==> src/rtl/i2c_target_regs_pkg.sv <==
`default_nettype none
// ============================================================================
//  Module      : i2c_target_regs_pkg
//  Description : State encodings, bus levels and helpers for the I2C target.
//  Revision    : 1.0  initial release
// ============================================================================
package i2c_target_regs_pkg;

    localparam logic [3:0] c_ST_IDLE      = 4'd0;
    localparam logic [3:0] c_ST_ADDR      = 4'd1;
    localparam logic [3:0] c_ST_ADDR_ACK  = 4'd2;
    localparam logic [3:0] c_ST_PTR       = 4'd3;
    localparam logic [3:0] c_ST_PTR_ACK   = 4'd4;
    localparam logic [3:0] c_ST_WDATA     = 4'd5;
    localparam logic [3:0] c_ST_WDATA_ACK = 4'd6;
    localparam logic [3:0] c_ST_RDATA     = 4'd7;
    localparam logic [3:0] c_ST_RDATA_ACK = 4'd8;
    localparam logic [3:0] c_ST_IGNORE    = 4'd9;

    typedef enum logic [3:0] {
        ST_IDLE      = c_ST_IDLE,
        ST_ADDR      = c_ST_ADDR,
        ST_ADDR_ACK  = c_ST_ADDR_ACK,
        ST_PTR       = c_ST_PTR,
        ST_PTR_ACK   = c_ST_PTR_ACK,
        ST_WDATA     = c_ST_WDATA,
        ST_WDATA_ACK = c_ST_WDATA_ACK,
        ST_RDATA     = c_ST_RDATA,
        ST_RDATA_ACK = c_ST_RDATA_ACK,
        ST_IGNORE    = c_ST_IGNORE
    } state_t;

    localparam logic       c_ACK_LEVEL  = 1'b0;
    localparam logic       c_NACK_LEVEL = 1'b1;
    localparam int         c_RW_BIT     = 0;
    localparam logic [2:0] c_LAST_BIT   = 3'd7;

    function automatic logic addr_match(input logic [7:0] addr_byte, input logic [6:0] dev_addr);
        return addr_byte[7:1] == dev_addr;
    endfunction

endpackage
`default_nettype wire

==> src/rtl/i2c_target_regs_if.sv <==
`default_nettype none
// ============================================================================
//  Module      : i2c_target_regs_if
//  Description : I2C pad levels plus register-file port of the I2C target.
//  Revision    : 1.0  initial release
// ============================================================================
interface i2c_target_regs_if;
    logic       scl_in;
    logic       sda_in;
    logic       sda_low;
    logic [7:0] reg_addr;
    logic [7:0] reg_wdata;
    logic       reg_we;
    logic [7:0] reg_rdata;
    logic       busy;
    logic       addressed;

    modport slave (
        input  scl_in, sda_in, reg_rdata,
        output sda_low, reg_addr, reg_wdata, reg_we, busy, addressed
    );

    modport master (
        output scl_in, sda_in, reg_rdata,
        input  sda_low, reg_addr, reg_wdata, reg_we, busy, addressed
    );
endinterface
`default_nettype wire

==> src/rtl/i2c_target_regs_line_filter.sv <==
`default_nettype none
// ============================================================================
//  Module      : i2c_line_filter
//  Description : 2-flop synchroniser, glitch filter and edge pulses for one line.
//  Revision    : 1.0  initial release
// ============================================================================
module i2c_line_filter #(
    parameter int FILTER_LEN = 4
) (
    input  wire logic clock,
    input  wire logic reset,
    input  wire logic i_line,
    output logic      o_level,
    output logic      o_rise,
    output logic      o_fall
);
    localparam logic [3:0] c_CNT_LAST = 4'(FILTER_LEN - 1);

    logic [1:0] r_sync;
    logic [3:0] r_cnt;
    logic       r_filt;
    logic       r_level;
    logic       r_rise;
    logic       r_fall;

    always_ff @(posedge clock) begin
        if (reset) begin
            r_sync  <= 2'b11;
            r_cnt   <= 4'd0;
            r_filt  <= 1'b1;
            r_level <= 1'b1;
            r_rise  <= 1'b0;
            r_fall  <= 1'b0;
        end else begin
            r_sync <= {r_sync[0], i_line};
            // Level flips only after FILTER_LEN consecutive differing samples
            if (r_sync[1] == r_filt) begin
                r_cnt <= 4'd0;
            end else if (r_cnt == c_CNT_LAST) begin
                r_cnt  <= 4'd0;
                r_filt <= r_sync[1];
            end else begin
                r_cnt <= r_cnt + 4'd1;
            end
            r_level <= r_filt;
            r_rise  <= r_filt & ~r_level;
            r_fall  <= ~r_filt & r_level;
        end
    end

    assign o_level = r_level;
    assign o_rise  = r_rise;
    assign o_fall  = r_fall;
endmodule
`default_nettype wire

==> src/rtl/i2c_target_regs.sv <==
`default_nettype none
// ============================================================================
//  Module      : i2c_target_regs
//  Description : I2C target with 8-bit register pointer driving a register file.
//  Revision    : 1.0  initial release
// ============================================================================
module i2c_target_regs
    import i2c_target_regs_pkg::*;
#(
    parameter logic [6:0] DEVICE_ADDR = 7'h1A,
    parameter int         FILTER_LEN  = 4
) (
    input  wire logic        clock,
    input  wire logic        reset,
    i2c_target_regs_if.slave bus
);
    logic w_scl_lvl, w_scl_rise, w_scl_fall;
    logic w_sda_lvl, w_sda_rise, w_sda_fall;

    i2c_line_filter #(.FILTER_LEN(FILTER_LEN)) u_scl_filter (
        .clock   (clock),
        .reset   (reset),
        .i_line  (bus.scl_in),
        .o_level (w_scl_lvl),
        .o_rise  (w_scl_rise),
        .o_fall  (w_scl_fall)
    );

    i2c_line_filter #(.FILTER_LEN(FILTER_LEN)) u_sda_filter (
        .clock   (clock),
        .reset   (reset),
        .i_line  (bus.sda_in),
        .o_level (w_sda_lvl),
        .o_rise  (w_sda_rise),
        .o_fall  (w_sda_fall)
    );

    state_t     r_state;
    logic [2:0] r_bit_cnt;
    logic [7:0] r_shift;
    logic [7:0] r_reg_addr;
    logic [7:0] r_reg_wdata;
    logic       r_reg_we;
    logic       r_sda_low;
    logic       r_busy;
    logic       r_addressed;
    logic       r_rw;
    logic       r_phase;        // ACK states: 0 = before ACK slot, 1 = inside/after it
    logic       r_inc_pending;

    logic       w_start;
    logic       w_stop;
    logic       w_last_bit;
    logic [7:0] w_byte;

    assign w_start    = w_sda_fall & w_scl_lvl;
    assign w_stop     = w_sda_rise & w_scl_lvl;
    assign w_last_bit = (r_bit_cnt == c_LAST_BIT);
    assign w_byte     = {r_shift[6:0], w_sda_lvl};

    always_ff @(posedge clock) begin
        if (reset) begin
            r_state       <= ST_IDLE;
            r_bit_cnt     <= 3'd0;
            r_shift       <= 8'h00;
            r_reg_addr    <= 8'h00;
            r_reg_wdata   <= 8'h00;
            r_reg_we      <= 1'b0;
            r_sda_low     <= 1'b0;
            r_busy        <= 1'b0;
            r_addressed   <= 1'b0;
            r_rw          <= 1'b0;
            r_phase       <= 1'b0;
            r_inc_pending <= 1'b0;
        end else begin
            r_reg_we <= 1'b0;
            if (r_inc_pending) begin
                r_reg_addr    <= r_reg_addr + 8'd1;
                r_inc_pending <= 1'b0;
            end

            if (w_stop) begin
                r_state     <= ST_IDLE;
                r_sda_low   <= 1'b0;
                r_busy      <= 1'b0;
                r_addressed <= 1'b0;
            end else if (w_start) begin
                r_state     <= ST_ADDR;
                r_bit_cnt   <= 3'd0;
                r_busy      <= 1'b1;
                r_addressed <= 1'b0;
                r_sda_low   <= 1'b0;
                r_phase     <= 1'b0;
            end else begin
                case (r_state)
                    ST_ADDR: begin
                        if (w_scl_rise) begin
                            r_shift   <= w_byte;
                            r_bit_cnt <= r_bit_cnt + 3'd1;
                            if (w_last_bit) begin
                                if (addr_match(w_byte, DEVICE_ADDR)) begin
                                    r_state     <= ST_ADDR_ACK;
                                    r_addressed <= 1'b1;
                                    r_rw        <= w_byte[c_RW_BIT];
                                    r_phase     <= 1'b0;
                                end else begin
                                    r_state <= ST_IGNORE;
                                end
                            end
                        end
                    end

                    // First fall drives the ACK, the second releases it and moves on
                    ST_ADDR_ACK, ST_PTR_ACK, ST_WDATA_ACK: begin
                        if (w_scl_fall) begin
                            if (!r_phase) begin
                                r_sda_low <= 1'b1;
                                r_phase   <= 1'b1;
                            end else begin
                                r_sda_low <= 1'b0;
                                r_phase   <= 1'b0;
                                if (r_state == ST_ADDR_ACK && r_rw) begin
                                    r_shift   <= bus.reg_rdata;
                                    r_sda_low <= ~bus.reg_rdata[7];
                                    r_state   <= ST_RDATA;
                                end else if (r_state == ST_ADDR_ACK) begin
                                    r_state <= ST_PTR;
                                end else begin
                                    r_state <= ST_WDATA;
                                end
                            end
                        end
                    end

                    ST_PTR: begin
                        if (w_scl_rise) begin
                            r_shift   <= w_byte;
                            r_bit_cnt <= r_bit_cnt + 3'd1;
                            if (w_last_bit) begin
                                r_reg_addr <= w_byte;
                                r_state    <= ST_PTR_ACK;
                                r_phase    <= 1'b0;
                            end
                        end
                    end

                    ST_WDATA: begin
                        if (w_scl_rise) begin
                            r_shift   <= w_byte;
                            r_bit_cnt <= r_bit_cnt + 3'd1;
                            if (w_last_bit) begin
                                r_reg_wdata   <= w_byte;
                                r_reg_we      <= 1'b1;
                                r_inc_pending <= 1'b1;
                                r_state       <= ST_WDATA_ACK;
                                r_phase       <= 1'b0;
                            end
                        end
                    end

                    ST_RDATA: begin
                        if (w_scl_rise) begin
                            r_shift   <= {r_shift[6:0], 1'b0};
                            r_bit_cnt <= r_bit_cnt + 3'd1;
                            if (w_last_bit) begin
                                r_state <= ST_RDATA_ACK;
                                r_phase <= 1'b0;
                            end
                        end else if (w_scl_fall) begin
                            r_sda_low <= ~r_shift[7];
                        end
                    end

                    ST_RDATA_ACK: begin
                        if (w_scl_fall) begin
                            if (!r_phase) begin
                                r_sda_low <= 1'b0;
                            end else begin
                                r_shift   <= bus.reg_rdata;
                                r_sda_low <= ~bus.reg_rdata[7];
                                r_phase   <= 1'b0;
                                r_state   <= ST_RDATA;
                            end
                        end else if (w_scl_rise && !r_phase) begin
                            if (w_sda_lvl == c_ACK_LEVEL) begin
                                r_reg_addr <= r_reg_addr + 8'd1;
                                r_phase    <= 1'b1;
                            end else begin
                                r_state     <= ST_IGNORE;
                                r_addressed <= 1'b0;
                                r_sda_low   <= 1'b0;
                            end
                        end
                    end

                    ST_IGNORE: begin
                        r_sda_low <= 1'b0;
                    end

                    default: begin
                    end
                endcase
            end
        end
    end

    assign bus.sda_low   = r_sda_low;
    assign bus.reg_addr  = r_reg_addr;
    assign bus.reg_wdata = r_reg_wdata;
    assign bus.reg_we    = r_reg_we;
    assign bus.busy      = r_busy;
    assign bus.addressed = r_addressed;
endmodule
`default_nettype wire

==> src/flat_wrapper.sv <==
// flat-port wrapper written by rule: the top's interface ports become plain ports
module i2c_target_regs_flat import i2c_target_regs_pkg::*;
#(
    parameter logic [6:0] DEVICE_ADDR = 7'h1A,
    parameter int         FILTER_LEN  = 4
)
  (clock, reset, bus_scl_in, bus_sda_in, bus_reg_rdata, bus_sda_low, bus_reg_addr, bus_reg_wdata, bus_reg_we, bus_busy, bus_addressed);
  i2c_target_regs_if bus_i ();
  input  wire logic clock;
  input  wire logic reset;
  input wire logic [$bits(bus_i.scl_in)-1:0] bus_scl_in;
  input wire logic [$bits(bus_i.sda_in)-1:0] bus_sda_in;
  input wire logic [$bits(bus_i.reg_rdata)-1:0] bus_reg_rdata;
  output wire logic [$bits(bus_i.sda_low)-1:0] bus_sda_low;
  output wire logic [$bits(bus_i.reg_addr)-1:0] bus_reg_addr;
  output wire logic [$bits(bus_i.reg_wdata)-1:0] bus_reg_wdata;
  output wire logic [$bits(bus_i.reg_we)-1:0] bus_reg_we;
  output wire logic [$bits(bus_i.busy)-1:0] bus_busy;
  output wire logic [$bits(bus_i.addressed)-1:0] bus_addressed;
  assign bus_i.scl_in = bus_scl_in;
  assign bus_i.sda_in = bus_sda_in;
  assign bus_i.reg_rdata = bus_reg_rdata;
  assign bus_sda_low = bus_i.sda_low;
  assign bus_reg_addr = bus_i.reg_addr;
  assign bus_reg_wdata = bus_i.reg_wdata;
  assign bus_reg_we = bus_i.reg_we;
  assign bus_busy = bus_i.busy;
  assign bus_addressed = bus_i.addressed;
  i2c_target_regs #(.DEVICE_ADDR(DEVICE_ADDR), .FILTER_LEN(FILTER_LEN)) u_core (.clock(clock), .reset(reset), .bus(bus_i));
endmodule
==> config.mk <==
export PLATFORM = asap7
export DESIGN_NAME = i2c_target_regs_flat
export DESIGN_NICKNAME = d
export VERILOG_FILES = /design/src/rtl/i2c_target_regs_pkg.sv /design/src/rtl/i2c_target_regs_if.sv /design/src/rtl/i2c_target_regs_line_filter.sv /design/src/rtl/i2c_target_regs.sv /design/src/flat_wrapper.sv
export SDC_FILE = /design/constraint.sdc
export NUM_CORES = 1
export LEC_CHECK = 0
export BUFFER_PORTS_ARGS = -buffer_cell BUFx2_ASAP7_75t_R
export CAP_MARGIN = 20
export CORE_ASPECT_RATIO = 0.9
export CORE_MARGIN = 3
export CORE_UTILIZATION = 34
export CORNER = BC
export DETAILED_ROUTE_END_ITERATION = 6
export GPL_TIMING_DRIVEN = 0
export PLACE_DENSITY = 0.58
export SYNTH_ARGS = -nofsm -noshare
export SYNTH_HDL_FRONTEND = slang
export SYNTH_SLANG_ARGS = --single-unit
==> constraint.sdc <==
# times in ps, capacitances in fF
create_clock -name clock -period 275 [get_ports clock]
set_input_delay 13.75 -clock clock [delete_from_list [all_inputs] [get_ports clock]]
set_output_delay 13.75 -clock clock [all_outputs]
set_load 10 [all_outputs]
# Word-level counts from Yosys, hierarchy flattened
# Cells that the tools add are included.
# op_classes
n_bitwise	18
n_eq_ne	55
add_sub_neg	4
reduce_logical	31
mux	67
# op_table
op	n
$mux W8	15
$mux W4	16
$pmux W8 S4	1
$reduce_and A14 Y1	2
$mux W1	26
$ne A3 B1 Y1 const B	8
$pmux W4 S6	1
$ne A3 B2 Y1 const B	7
$ne A2 B1 Y1 const B	10
$ne A2 B2 Y1 const B	10
$reduce_and A10 Y1	2
$reduce_or A3 Y1	6
$eq A4 B2 Y1 const B	4
$eq A4 B3 Y1 const B	4
$pmux W8 S2	1
$mux W3	4
$not A1 Y1	12
$reduce_and A6 Y1	2
$add A4 B1 Y4 const B	2
$add A8 B1 Y8 const B	1
$eq A4 B4 Y1 const B	2
$ne A4 B2 Y1 const B	2
$ne A4 B3 Y1 const B	2
$pmux W1 S4	2
22 further kinds	33
# totals
ff_bits	57
word_cells	199
input_bits	12
out_inout_bits	20

# Depth between registers and ports, before layout
# Gate-level depths: netlist of run 1.
# logic_depth
ltp_word	8
mapped_depth	9
mapped_depth_nobuf	6

# Cells and area by module
# Synthesis of run 1 repeated with hierarchy kept, for this count alone.
# unflattened
hier_cells	415
hier_area_um2	51.467
# modules_own_cells
module	area_each_um2	cells_per_inst	n_inst
i2c_target_regs	40.766	341	1
i2c_line_filter	5.351	37	2

# Worst setup path after synthesis of run 1
# OpenSTA, ideal clock, no wires.
# synth_timing
kind	flip-flop to flip-flop
start	register u_core.r_bit_cnt[0]
end	register u_core.r_reg_addr[5] (netlist: u_core.bus.reg_addr[5])
stages_incl_launch_ff	8
synth_period_minus_slack_ps	215.7
setup_time_ps	7.0
t_arrival_ps	208.6
setup_slack_ps	59.3
required_ps	268.0
cell_sequence	DFFHQNx1 -> BUFx6f -> OR4x2 -> OR5x1 -> OR2x2 -> BUFx6f -> OA211x2 -> OA21x2
# synth_via
elab_chain_len	6
# synth_rtl
item	line	text
start: declaration	i2c_target_regs.sv:39	logic [2:0] r_bit_cnt;
start signal: assignment	i2c_target_regs.sv:99	r_bit_cnt <= r_bit_cnt + 3'd1;
start signal: assignment	i2c_target_regs.sv:138	r_bit_cnt <= r_bit_cnt + 3'd1;
start signal: assignment	i2c_target_regs.sv:150	r_bit_cnt <= r_bit_cnt + 3'd1;
$eq A3 B3 Y1	i2c_target_regs.sv:58	assign w_last_bit = (r_bit_cnt == c_LAST_BIT);
$mux W8	i2c_target_regs.sv:139	if (w_last_bit) begin
$mux W8	i2c_target_regs.sv:136	if (w_scl_rise) begin
$pmux W8 S2	i2c_target_regs.sv:95	case (r_state)
$mux W8	i2c_target_regs.sv:87	end else if (w_start) begin
$mux W8	i2c_target_regs.sv:82	if (w_stop) begin
end signal: assignment	i2c_target_regs.sv:78	r_reg_addr <= r_reg_addr + 8'd1;
end signal: assignment	i2c_target_regs.sv:140	r_reg_addr <= w_byte;
end signal: assignment	i2c_target_regs.sv:186	r_reg_addr <= r_reg_addr + 8'd1;
end: declaration	i2c_target_regs.sv:41	logic [7:0] r_reg_addr;
# Every way passes these cells.
# A chain may end at the register's enable or synchronous reset.

# Worst setup path in the final report of run 1
# layout_timing
start	register u_core.r_state[0]
end	register u_core.r_shift[6]
# layout_via
elab_chain_len	4
elab_cells_between_ends	21
# layout_rtl
item	line	text
start: declaration	i2c_target_regs.sv:38	state_t r_state;
start signal: assignment	i2c_target_regs.sv:63	r_state <= ST_IDLE;
start signal: assignment	i2c_target_regs.sv:83	r_state <= ST_IDLE;
start signal: assignment	i2c_target_regs.sv:88	r_state <= ST_ADDR;
$eq A4 B3 Y1 (tied with other cells)	i2c_target_regs.sv:95	
$reduce_or A3 Y1 (tied with other cells)	i2c_target_regs.sv:95	
$ne A2 B1 Y1 (no line) (tied with other cells)	n/a	
$reduce_and A10 Y1 (no line)	n/a	
end signal: assignment	i2c_target_regs.sv:98	r_shift <= w_byte;
end signal: assignment	i2c_target_regs.sv:123	r_shift <= bus.reg_rdata;
end signal: assignment	i2c_target_regs.sv:137	r_shift <= w_byte;
end: declaration	i2c_target_regs.sv:40	logic [7:0] r_shift;
# Parallel ways exist; a longest one is shown, timed or not.

==> results_dict.tcl, run 1 <==
set metrics [dict create \
    endpoint_kind "flop" \
    final_common_cell "BUFx2" \
    clock-root-buffer "BUFx4" \
    cp.arrival_ps 270 \
    first_iter_violations 112 \
    power_leakage_nw 34.4 \
    synth.distinct_cells 35 \
    switching_share 0.385 \
    io_buffer_count 30 \
    area_growth_pct 15.8 \
    drive_above_1_share 0.362 \
    synth_nets 387 \
    p_int_mw 0.836 \
    die_height_um 17.1 \
    max_freq_mhz 4300 \
    start_kind "flop" \
    fillCellCount 676 \
    yosysSeqAreaShare 0.360 \
    die-area_um2 312 \
    htreeDepth 3 \
    final_max_slew_viol_count 0 \
    power_frac_seq 0.318 \
    cts_tree "done" \
    slew_headroom 0.823 \
    synthCells 375 \
    fin_total_pwr_mw 1.36 \
    period_minus_slack_ps 232 \
    start_util 0.350 \
    setup_tns_ps 0 \
    vdd_ir_drop_max_mv 6.08 \
    stdcell_count 514 \
    hold_path.class "input port to flop" \
    layout_common_cells "BUFx2, DFFHQNx1, INVx1" \
    finClkSkew_ps 2.71 \
    clk_latency_ps 46 \
    route.vias.total 3540 \
    setup_viol 0 \
    num_io_pins 32 \
    synth_seq_cells 57 \
    fin_crit_sh 0.845 \
    hold_viol_final 0 \
    synthFlopType "DFFHQNx1" \
    core.rowCount 40 \
    diodes 0 \
    grt_remaining_overflow 0 \
    cts_resized 0 \
    rsz0062_at_grt "false" \
    outcome "complete, no violations" \
    grt_max_degree 11 \
    nets 442 \
    grt_pass1_wl_um 1640 \
    route.detailed.drc 0 \
    gp_congestion 0.565 \
    worst_pin_slew_ps 56.6 \
    ant_nets 0 \
    vias_per_cell 6.89 \
    first_pass_iters 4 \
    yosysWarningCount 1 \
    synth.cell_area_um2 46.1 \
    combPwrFrac 0.486 \
    crit_fanout 10 \
    die_x_um 18.3 \
    drv_cap 0 \
    clock_sinks 57 \
    track_usage 0.0410 \
    path_class "flop to flop" \
    dp.cells 485 \
    clock_path_buffers 2 \
    required_ps 313 \
    wirelength_um 1040 \
    syn_avg_cell_area_um2 0.123 \
    core_um2 132 \
    cts-buffers-inserted 9 \
    hpwlAfterDp_um 779 \
    p_clk_frac 0.197 \
    wl_per_cell_um 2.03 \
    fin_hold_ws_ps 3.22 \
    grt_pass1_vias 3152 \
    p_per_area_mw_per_mm2 25400 \
    p_switching_mw 0.524 \
    cts.clk_slew.worst_paths_ps 15 \
    synthArstFlopShare 0 \
]
timing repair:
item | CTS | global route
hold buffers | 11 | 3
setup buffers | 0 | 0
endpoints found under the hold margin | 8 | 3
endpoints found under the setup margin | 0 | 0
layer usage:
metal	routed length, um	vias up	GRT usage
M2	451	1898	0.0969
M1	-	1416	-
M7	0	-	0
M3	461	202	0.0725
M4	101	24	0.0181
M5	28	0	0.0118
M6	0	0	0
worst max-delay path: stages (launching register included):
cell and delay (ps):
DFFHQNx1 35, BUFx2 23, NAND3x1 27, NOR2x1 23
OA22x2 23, OR3x1 19, BUFx3 19, BUFx3 22
NAND2x1 9, OA211x2 21
per-stage QoR:
step / utilization / cell area, um2 / setup WS, ps
floorplan: - / 46.1 / 59.3
global placement: 0.384 / 50.7 / 42.4
detailed placement: 0.384 / 50.7 / 43.7
CTS: 0.404 / 53.2 / 45.3
global route: 0.405 / 53.4 / 35.1
finish: 0.405 / 53.4 / 42.6
cell type report:
type | count | area, um2 | share of cell area
plain buffers | 26 | 2.13 | 0.0398
clock buffers | 14 | 1.69 | 0.0317
clock inverters | 1 | 0.0729 | 0.00136
inverters | 49 | 2.16 | 0.0404
multi-input cells | 243 | 25.2 | 0.472
flip-flops and latches | 57 | 16.6 | 0.311
well taps | 80 | 2.33 | 0.0437
repair buffers | 44 | 3.21 | 0.0600
cells in the mapped netlist, types with 3 or more instances:
cell type  count  area share
XOR2x2         6       0.021
OA211x2       26       0.066
INVx1         48       0.046
OA21x2        12       0.027
OR5x1          5       0.013
OR2x2          8       0.015
XNOR2x2        4       0.014
OAI21x1        6       0.015
OAI22x1        6       0.019
AND2x2         8       0.015
AO21x1        27       0.051
AOI21x1        5       0.013
OR3x1         13       0.025
AO221x1        3      0.0095
AND4x1         5       0.011
DFFHQNx1      57        0.36
AO32x1         7       0.018
NAND2x1       36       0.068
BUFx3          6       0.011
AND3x1        24       0.046
NOR2x1        18       0.034
OR4x1         10       0.022
BUFx2         18       0.028
path summary, 6_finish.rpt:
kind                                                  from                                        to  slack (ps)  cells after the start
hold / removal                            bus_reg_rdata[7]            u_core.r_shift[7]$_SDFFE_PP0P_           3                      3
hold reg to reg   u_core.u_sda_filter.r_sync[0]$_SDFF_PP1_  u_core.u_sda_filter.r_sync[1]$_SDFF_PP1_          31                      1
setup reg to reg            u_core.r_state[0]$_SDFFE_PP0P_            u_core.r_shift[6]$_SDFFE_PP0P_          43                      9
setup / recovery            u_core.r_state[0]$_SDFFE_PP0P_            u_core.r_shift[6]$_SDFFE_PP0P_          43                      9
logic make-up after synthesis:
group                  count (synthesis)  synth area share
AO/OA/AOI/OAI                        101             0.249
AND/OR/NAND/NOR                      132             0.263
flip-flops                            57             0.360
XOR/XNOR                              10            0.0348
buffers and inverters                 75            0.0929
state kept, by name, indices dropped and copies added (netlist names), 2 cells and up:
name / flops
u_core.u_scl_filter.r_sync: 2
u_core.u_sda_filter.r_cnt: 4
u_core.bus.reg_addr: 8
u_core.u_sda_filter.r_sync: 2
u_core.bus.reg_wdata: 8
u_core.r_shift: 8
u_core.r_state: 4
u_core.r_bit_cnt: 3
u_core.u_scl_filter.r_cnt: 4
power groups by stage:
| stage | registers [mW] | clock network [mW] | logic (mW) |
|---|---|---|---|
| final | 0.432 | 0.268 | 0.660 |
| after global routing | 0.434 | 0.281 | 0.689 |
| after CTS | 0.433 | 0.271 | 0.654 |
| after detailed placement | 0.444 | 0 | 0.648 |
| after global placement | 0.444 | 0 | 0.651 |
| after floorplan | 0.436 | 0 | 0.585 |
Power figures use the tool's default switching activity.
==> run 2, diff against run 1 <==
==> constraint.sdc (replaced) <==
# times in ps, capacitances in fF
create_clock -name clock -period 240 [get_ports clock]
set_input_delay 12 -clock clock [delete_from_list [all_inputs] [get_ports clock]]
set_output_delay 12 -clock clock [all_outputs]
set_load 10 [all_outputs]
==> run 2 against run 1 <==
Against the previous run: via count down 0.45%; hold slack worse by 0.80 ps; sequential share of layout area about the same; register-to-register slack worse by 35 ps; first-iteration DRC count down 8.9%; count of clock-buffer cells in the layout unchanged; combinational power up 14%; critical path type unchanged; fmax up 0.20%; sequential power up 15%; non-clock buffer count up 1; cell area up 0.14%.
==> results_dict.tcl, run 2 (synthesis gave the netlist of run 1 again) <==
set metrics [dict create \
    outcome "complete, no violations" \
    final_max_slew_viol_count 0 \
    power_leakage_nw 34.5 \
    r2r_end "u_core.r_shift[6]$_SDFFE_PP0P_" \
    num_io_pins 32 \
    min_from "bus_reg_rdata[6]" \
    path_class "flop to flop" \
    crit_chain "BUFx2 > NAND3x1 > NOR2x1 > OA22x2 > OR3x1 > BUFx3 > BUFx3 > NAND2x1 > OA211x2" \
    fin_hold_ws_ps 2.43 \
    route.detailed.drc 0 \
    clk_latency_ps 46 \
    route.vias.total 3524 \
    cts-buffers-inserted 9 \
    required_ps 278 \
    start_kind "flop" \
    vdd_ir_drop_max_mv 6.94 \
    combPwrFrac 0.485 \
    worst_pin_slew_ps 56.4 \
    core_um2 132 \
    p_int_mw 0.958 \
    p_switching_mw 0.598 \
    drive_above_1_share 0.363 \
    drv_cap 0 \
    nets 443 \
    rsz0062_at_grt "false" \
    cts_tree "done" \
    die-area_um2 312 \
    die_height_um 17.1 \
    die_x_um 18.3 \
    first_iter_violations 102 \
    finClkSkew_ps 3.04 \
    area_growth_pct 16.0 \
    worst-path-buf-inv 3 \
    switching_share 0.384 \
    p_clk_frac 0.197 \
    power_frac_seq 0.318 \
    clock_path_buffers 2 \
    crit_fanout 10 \
    ant_nets 0 \
    p_per_area_mw_per_mm2 29100 \
    endpoint_kind "flop" \
    cts.clk_slew.worst_paths_ps 15 \
    cts_resized 0 \
    track_usage 0.0410 \
    slowest_delay_ps 35 \
    holdPathStages 3 \
    min_to "u_core.r_shift[6]$_SDFFE_PP0P_" \
    max_freq_mhz 4310 \
    vias_per_cell 6.84 \
    diodes 0 \
    layout_common_cells "BUFx2, DFFHQNx1, INVx1" \
    fillCellCount 678 \
    io_buffer_count 30 \
    fin_crit_sh 0.966 \
    reg2reg_from "u_core.r_state[0]$_SDFFE_PP0P_" \
    cp_common_cell "BUFx3" \
    clock_sinks 57 \
    hold_path.class "input port to flop" \
    grt_pass1_vias 3164 \
    gp_congestion 0.565 \
    start_util 0.350 \
    hpwlAfterDp_um 779 \
    grt_pass1_wl_um 1640 \
    cp_top_family "simple AND/OR/NAND/NOR gates" \
    crit_slowest_cell "DFFHQNx1" \
    setup_viol 0 \
    hold_viol_final 0 \
    wirelength_um 1040 \
    period_minus_slack_ps 232 \
    grt_remaining_overflow 0 \
    r2r_setup_slack_ps 8 \
    setup_tns_ps 0 \
    htreeDepth 3 \
    slew_headroom 0.824 \
    cp.arrival_ps 270 \
    clock-root-buffer "BUFx4" \
    wl_per_cell_um 2.03 \
    rr_worst_depth 9 \
    first_pass_iters 4 \
    grt_max_degree 11 \
    final_common_cell "BUFx2" \
    core.rowCount 40 \
]
run 2: metal layers:
| layer | up-vias | global-route usage | wire length [um] | share of wire |
|---|---|---|---|---|
| M1 | 1418 | - | - | - |
| M2 | 1888 | 0.0974 | 456 | 0.44 |
| M3 | 194 | 0.0726 | 462 | 0.44 |
| M4 | 24 | 0.0177 | 98 | 0.094 |
| M5 | 0 | 0.0116 | 26 | 0.025 |
| M6 | 0 | 0 | 0 | 0 |
| M7 | - | 0 | 0 | 0 |
run 2: stage by stage:
stage	cells	utilization	area [um2]	power, mW	worst slack (ps)
final	515	0.406	53.5	1.56	8.10
after global routing	515	0.406	53.5	1.61	0.0931
after CTS	514	0.405	53.4	1.56	10.3
after detailed placement	485	0.384	50.7	1.25	8.68
after global placement	485	0.384	50.7	1.25	7.40
after floorplan	375	-	46.1	1.17	24.3
run 2: how the worst max path moves through the flow:
stage,cells past startpoint,from,end
4_1_cts,9,u_core.r_state[0]$_SDFFE_PP0P_,u_core.r_shift[6]$_SDFFE_PP0P_
2_1_floorplan,7,u_core.r_bit_cnt[0]$_SDFFE_PP0P_,u_core.bus.reg_addr[5]$_SDFF_PP0_
5_1_grt,9,u_core.r_state[0]$_SDFFE_PP0P_,u_core.r_shift[6]$_SDFFE_PP0P_
3_5_place_dp,9,u_core.r_state[0]$_SDFFE_PP0P_,u_core.r_shift[6]$_SDFFE_PP0P_
3_3_place_gp,9,u_core.r_state[0]$_SDFFE_PP0P_,u_core.r_shift[6]$_SDFFE_PP0P_
6_report,9,u_core.r_state[0]$_SDFFE_PP0P_,u_core.r_shift[6]$_SDFFE_PP0P_
run 2: tightest hold or removal path, delay by kind of cell:
family	cells	cell delay, ps
buffers and inverters	1	11
AO/OA/AOI/OAI	2	36
run 2: cell type report:
type | instances | area, um2 | area share
plain buffers | 26 | 2.13 | 0.0398
inverters | 49 | 2.16 | 0.0403
multi-input cells | 243 | 25.2 | 0.471
repair buffers | 45 | 3.28 | 0.0613
well taps | 80 | 2.33 | 0.0436
clock inverters | 1 | 0.0729 | 0.00136
clock buffers | 14 | 1.69 | 0.0316
flip-flops and latches | 57 | 16.6 | 0.311
run 2: power by group through the flow:
stage | Sequential, mW | Combinational [mW] | Clock, mW
floorplan | 0.499 | 0.670 | 0
global placement | 0.509 | 0.746 | 0
detailed placement | 0.509 | 0.743 | 0
CTS | 0.496 | 0.751 | 0.311
global route | 0.498 | 0.790 | 0.322
finish | 0.495 | 0.755 | 0.306
run 2: what timing repair did:
action / in CTS / in global routing
endpoints found under the hold margin: 13 / 1
setup buffers: 0 / 0
hold buffers: 14 / 1
setup endpoints to repair: 0 / 0
==> run 3, diff against run 2 <==
--- a/config.mk
+++ b/config.mk
@@ -11,6 +11,7 @@
 export CORE_MARGIN = 3
 export CORE_UTILIZATION = 34
 export CORNER = BC
+export CTS_BUF_LIST = BUFx16f_ASAP7_75t_R
 export DETAILED_ROUTE_END_ITERATION = 6
 export GPL_TIMING_DRIVEN = 0
 export PLACE_DENSITY = 0.58
==> run 3 against run 2 <==
Against the previous run: sequential cell count unchanged; non-clock buffer count decreased by 10; wire length hardly changed; cell count shrank 1.9%; critical path depth is the same; global-route usage about the same; largest cell class unchanged; count of clock-buffer cells in the layout fell by 5; via count is 0.26% lower.
==> results_dict.tcl, run 3 (synthesis gave the netlist of run 1 again) <==
set metrics [dict create \
    outcome "complete, no violations" \
    nets 433 \
    dp.cells 485 \
    slowest_delay_ps 47 \
    crit_chain "BUFx3 > NAND2x1 > BUFx3 > NOR2x1 > AO21x1 > AO22x1 > BUFx3 > OR5x1 > AND3x2" \
    clk_latency_ps 37 \
    core.rowCount 40 \
    die_x_um 18.3 \
    ant_nets 0 \
    hold_viol_final 0 \
    power_leakage_nw 35.8 \
    htreeDepth 3 \
    cts_setup_buffers 0 \
    stdcell_count 505 \
    grt_remaining_overflow 0 \
    hpwlAfterDp_um 779 \
    core_um2 132 \
    drive_above_1_share 0.348 \
    hold_path.class "input port to flop" \
    first_iter_violations 118 \
    r2r_end "u_core.r_state[0]$_SDFFE_PP0P_" \
    slew_headroom 0.824 \
    first_pass_iters 4 \
    path_class "flop to flop" \
    route.vias.total 3515 \
    track_usage 0.0410 \
    start_util 0.350 \
    p_per_area_mw_per_mm2 32800 \
    grt_pass1_vias 3132 \
    rsz0062_at_grt "false" \
    drv_cap 0 \
    crit_start "u_core.r_state[2]$_SDFFE_PP0P_" \
    endpoint_kind "flop" \
    clock-root-buffer "BUFx16f" \
    setup_viol 0 \
    required_ps 271 \
    grt_max_degree 11 \
    place_ws_ps 8.68 \
    clock_path_buffers 2 \
    fin_total_pwr_mw 1.78 \
    crit_fanout 10 \
    cp.arrival_ps 264 \
    worst_pin_slew_ps 56.3 \
    crit_slowest_cell "DFFHQNx1" \
    grt_pass1_wl_um 1640 \
    rr_worst_depth 9 \
    fillCellCount 663 \
    diodes 0 \
    gp_congestion 0.565 \
    cts.clk_slew.worst_paths_ps 8 \
    fin_hold_ws_ps 4.32 \
    area_growth_pct 17.9 \
    setup_tns_ps 0 \
    clock_sinks 57 \
    wl_per_cell_um 2.07 \
    num_io_pins 32 \
    cts_tree "done" \
    finClkSkew_ps 2.74 \
    vias_per_cell 6.96 \
    finalWorstSetupSlack_ps 6.10 \
    final_common_cell "DFFHQNx1" \
    place_area_um2 50.7 \
    reg2reg_from "u_core.r_state[2]$_SDFFE_PP0P_" \
    start_kind "flop" \
    max_freq_mhz 4280 \
    cts-buffers-inserted 9 \
    fin_crit_sh 0.975 \
    die_height_um 17.1 \
    cp_common_cell "BUFx3" \
    final_max_slew_viol_count 0 \
    route.detailed.drc 0 \
    die-area_um2 312 \
    r2r_setup_slack_ps 6 \
    io_buffer_count 30 \
    wirelength_um 1040 \
    setup.worst_path.end "u_core.r_state[0]$_SDFFE_PP0P_" \
    final_util 0.413 \
    vdd_ir_drop_max_mv 8.16 \
    layout_common_cells "DFFHQNx1, BUFx2, INVx1" \
    period_minus_slack_ps 234 \
    fin_area_um2 54.4 \
]
[run 3: cell types whose count changed in the layout (fill, tap and decap cells not counted), sizes merged]
cell	before	now
BUF	85	70
INV	50	55
[run 3: final cells by class]
class,instances,area [um2],area share
repair buffers,35,2.55,0.0469
plain buffers,26,2.13,0.0391
well taps,80,2.33,0.0429
clock buffers,9,2.89,0.0531
inverters,49,2.16,0.0397
flip-flops and latches,57,16.6,0.306
multi-input cells,243,25.4,0.466
clock inverters,6,0.350,0.00643
[run 3: worst min-delay path by stage]
| stage | startpoint | endpoint | cells after the start |
|---|---|---|---|
| 4_1_cts | reset | u_core.r_bit_cnt[2]$_SDFFE_PP0P_ | 3 |
| 3_3_place_gp | bus_sda_in | u_core.u_sda_filter.r_sync[0]$_SDFF_PP1_ | 2 |
| 2_1_floorplan | bus_scl_in | u_core.u_scl_filter.r_sync[0]$_SDFF_PP1_ | 1 |
| 3_5_place_dp | bus_sda_in | u_core.u_sda_filter.r_sync[0]$_SDFF_PP1_ | 2 |
| 5_1_grt | reset | u_core.r_bit_cnt[2]$_SDFFE_PP0P_ | 3 |
| 6_report | reset | u_core.r_bit_cnt[2]$_SDFFE_PP0P_ | 3 |
[run 3: routing by layer]
metal	GRT usage	routed length, um
M7	0	0
M6	0	0
M5	0.0110	27
M4	0.0171	92
M3	0.0739	467
M2	0.0969	455
[run 3: power by group]
group	internal [mW]	switching (mW)
Clock	0.347	0.175
Sequential	0.450	0.0508
Combinational	0.343	0.419
[run 3: critical path, delay by kind of cell (launching register included)]
kind	cells	cell delay, ps
AO/OA/AOI/OAI	2	35
buffers and inverters	3	67
AND/OR/NAND/NOR	4	76
flip-flops	1	47
[run 3: timing repair]
item / in CTS / in global routing
endpoints found under the hold margin: 5 / 0
resized for setup: 0 / 1
endpoints found under the setup margin: 0 / 2
hold buffers: 5 / 0
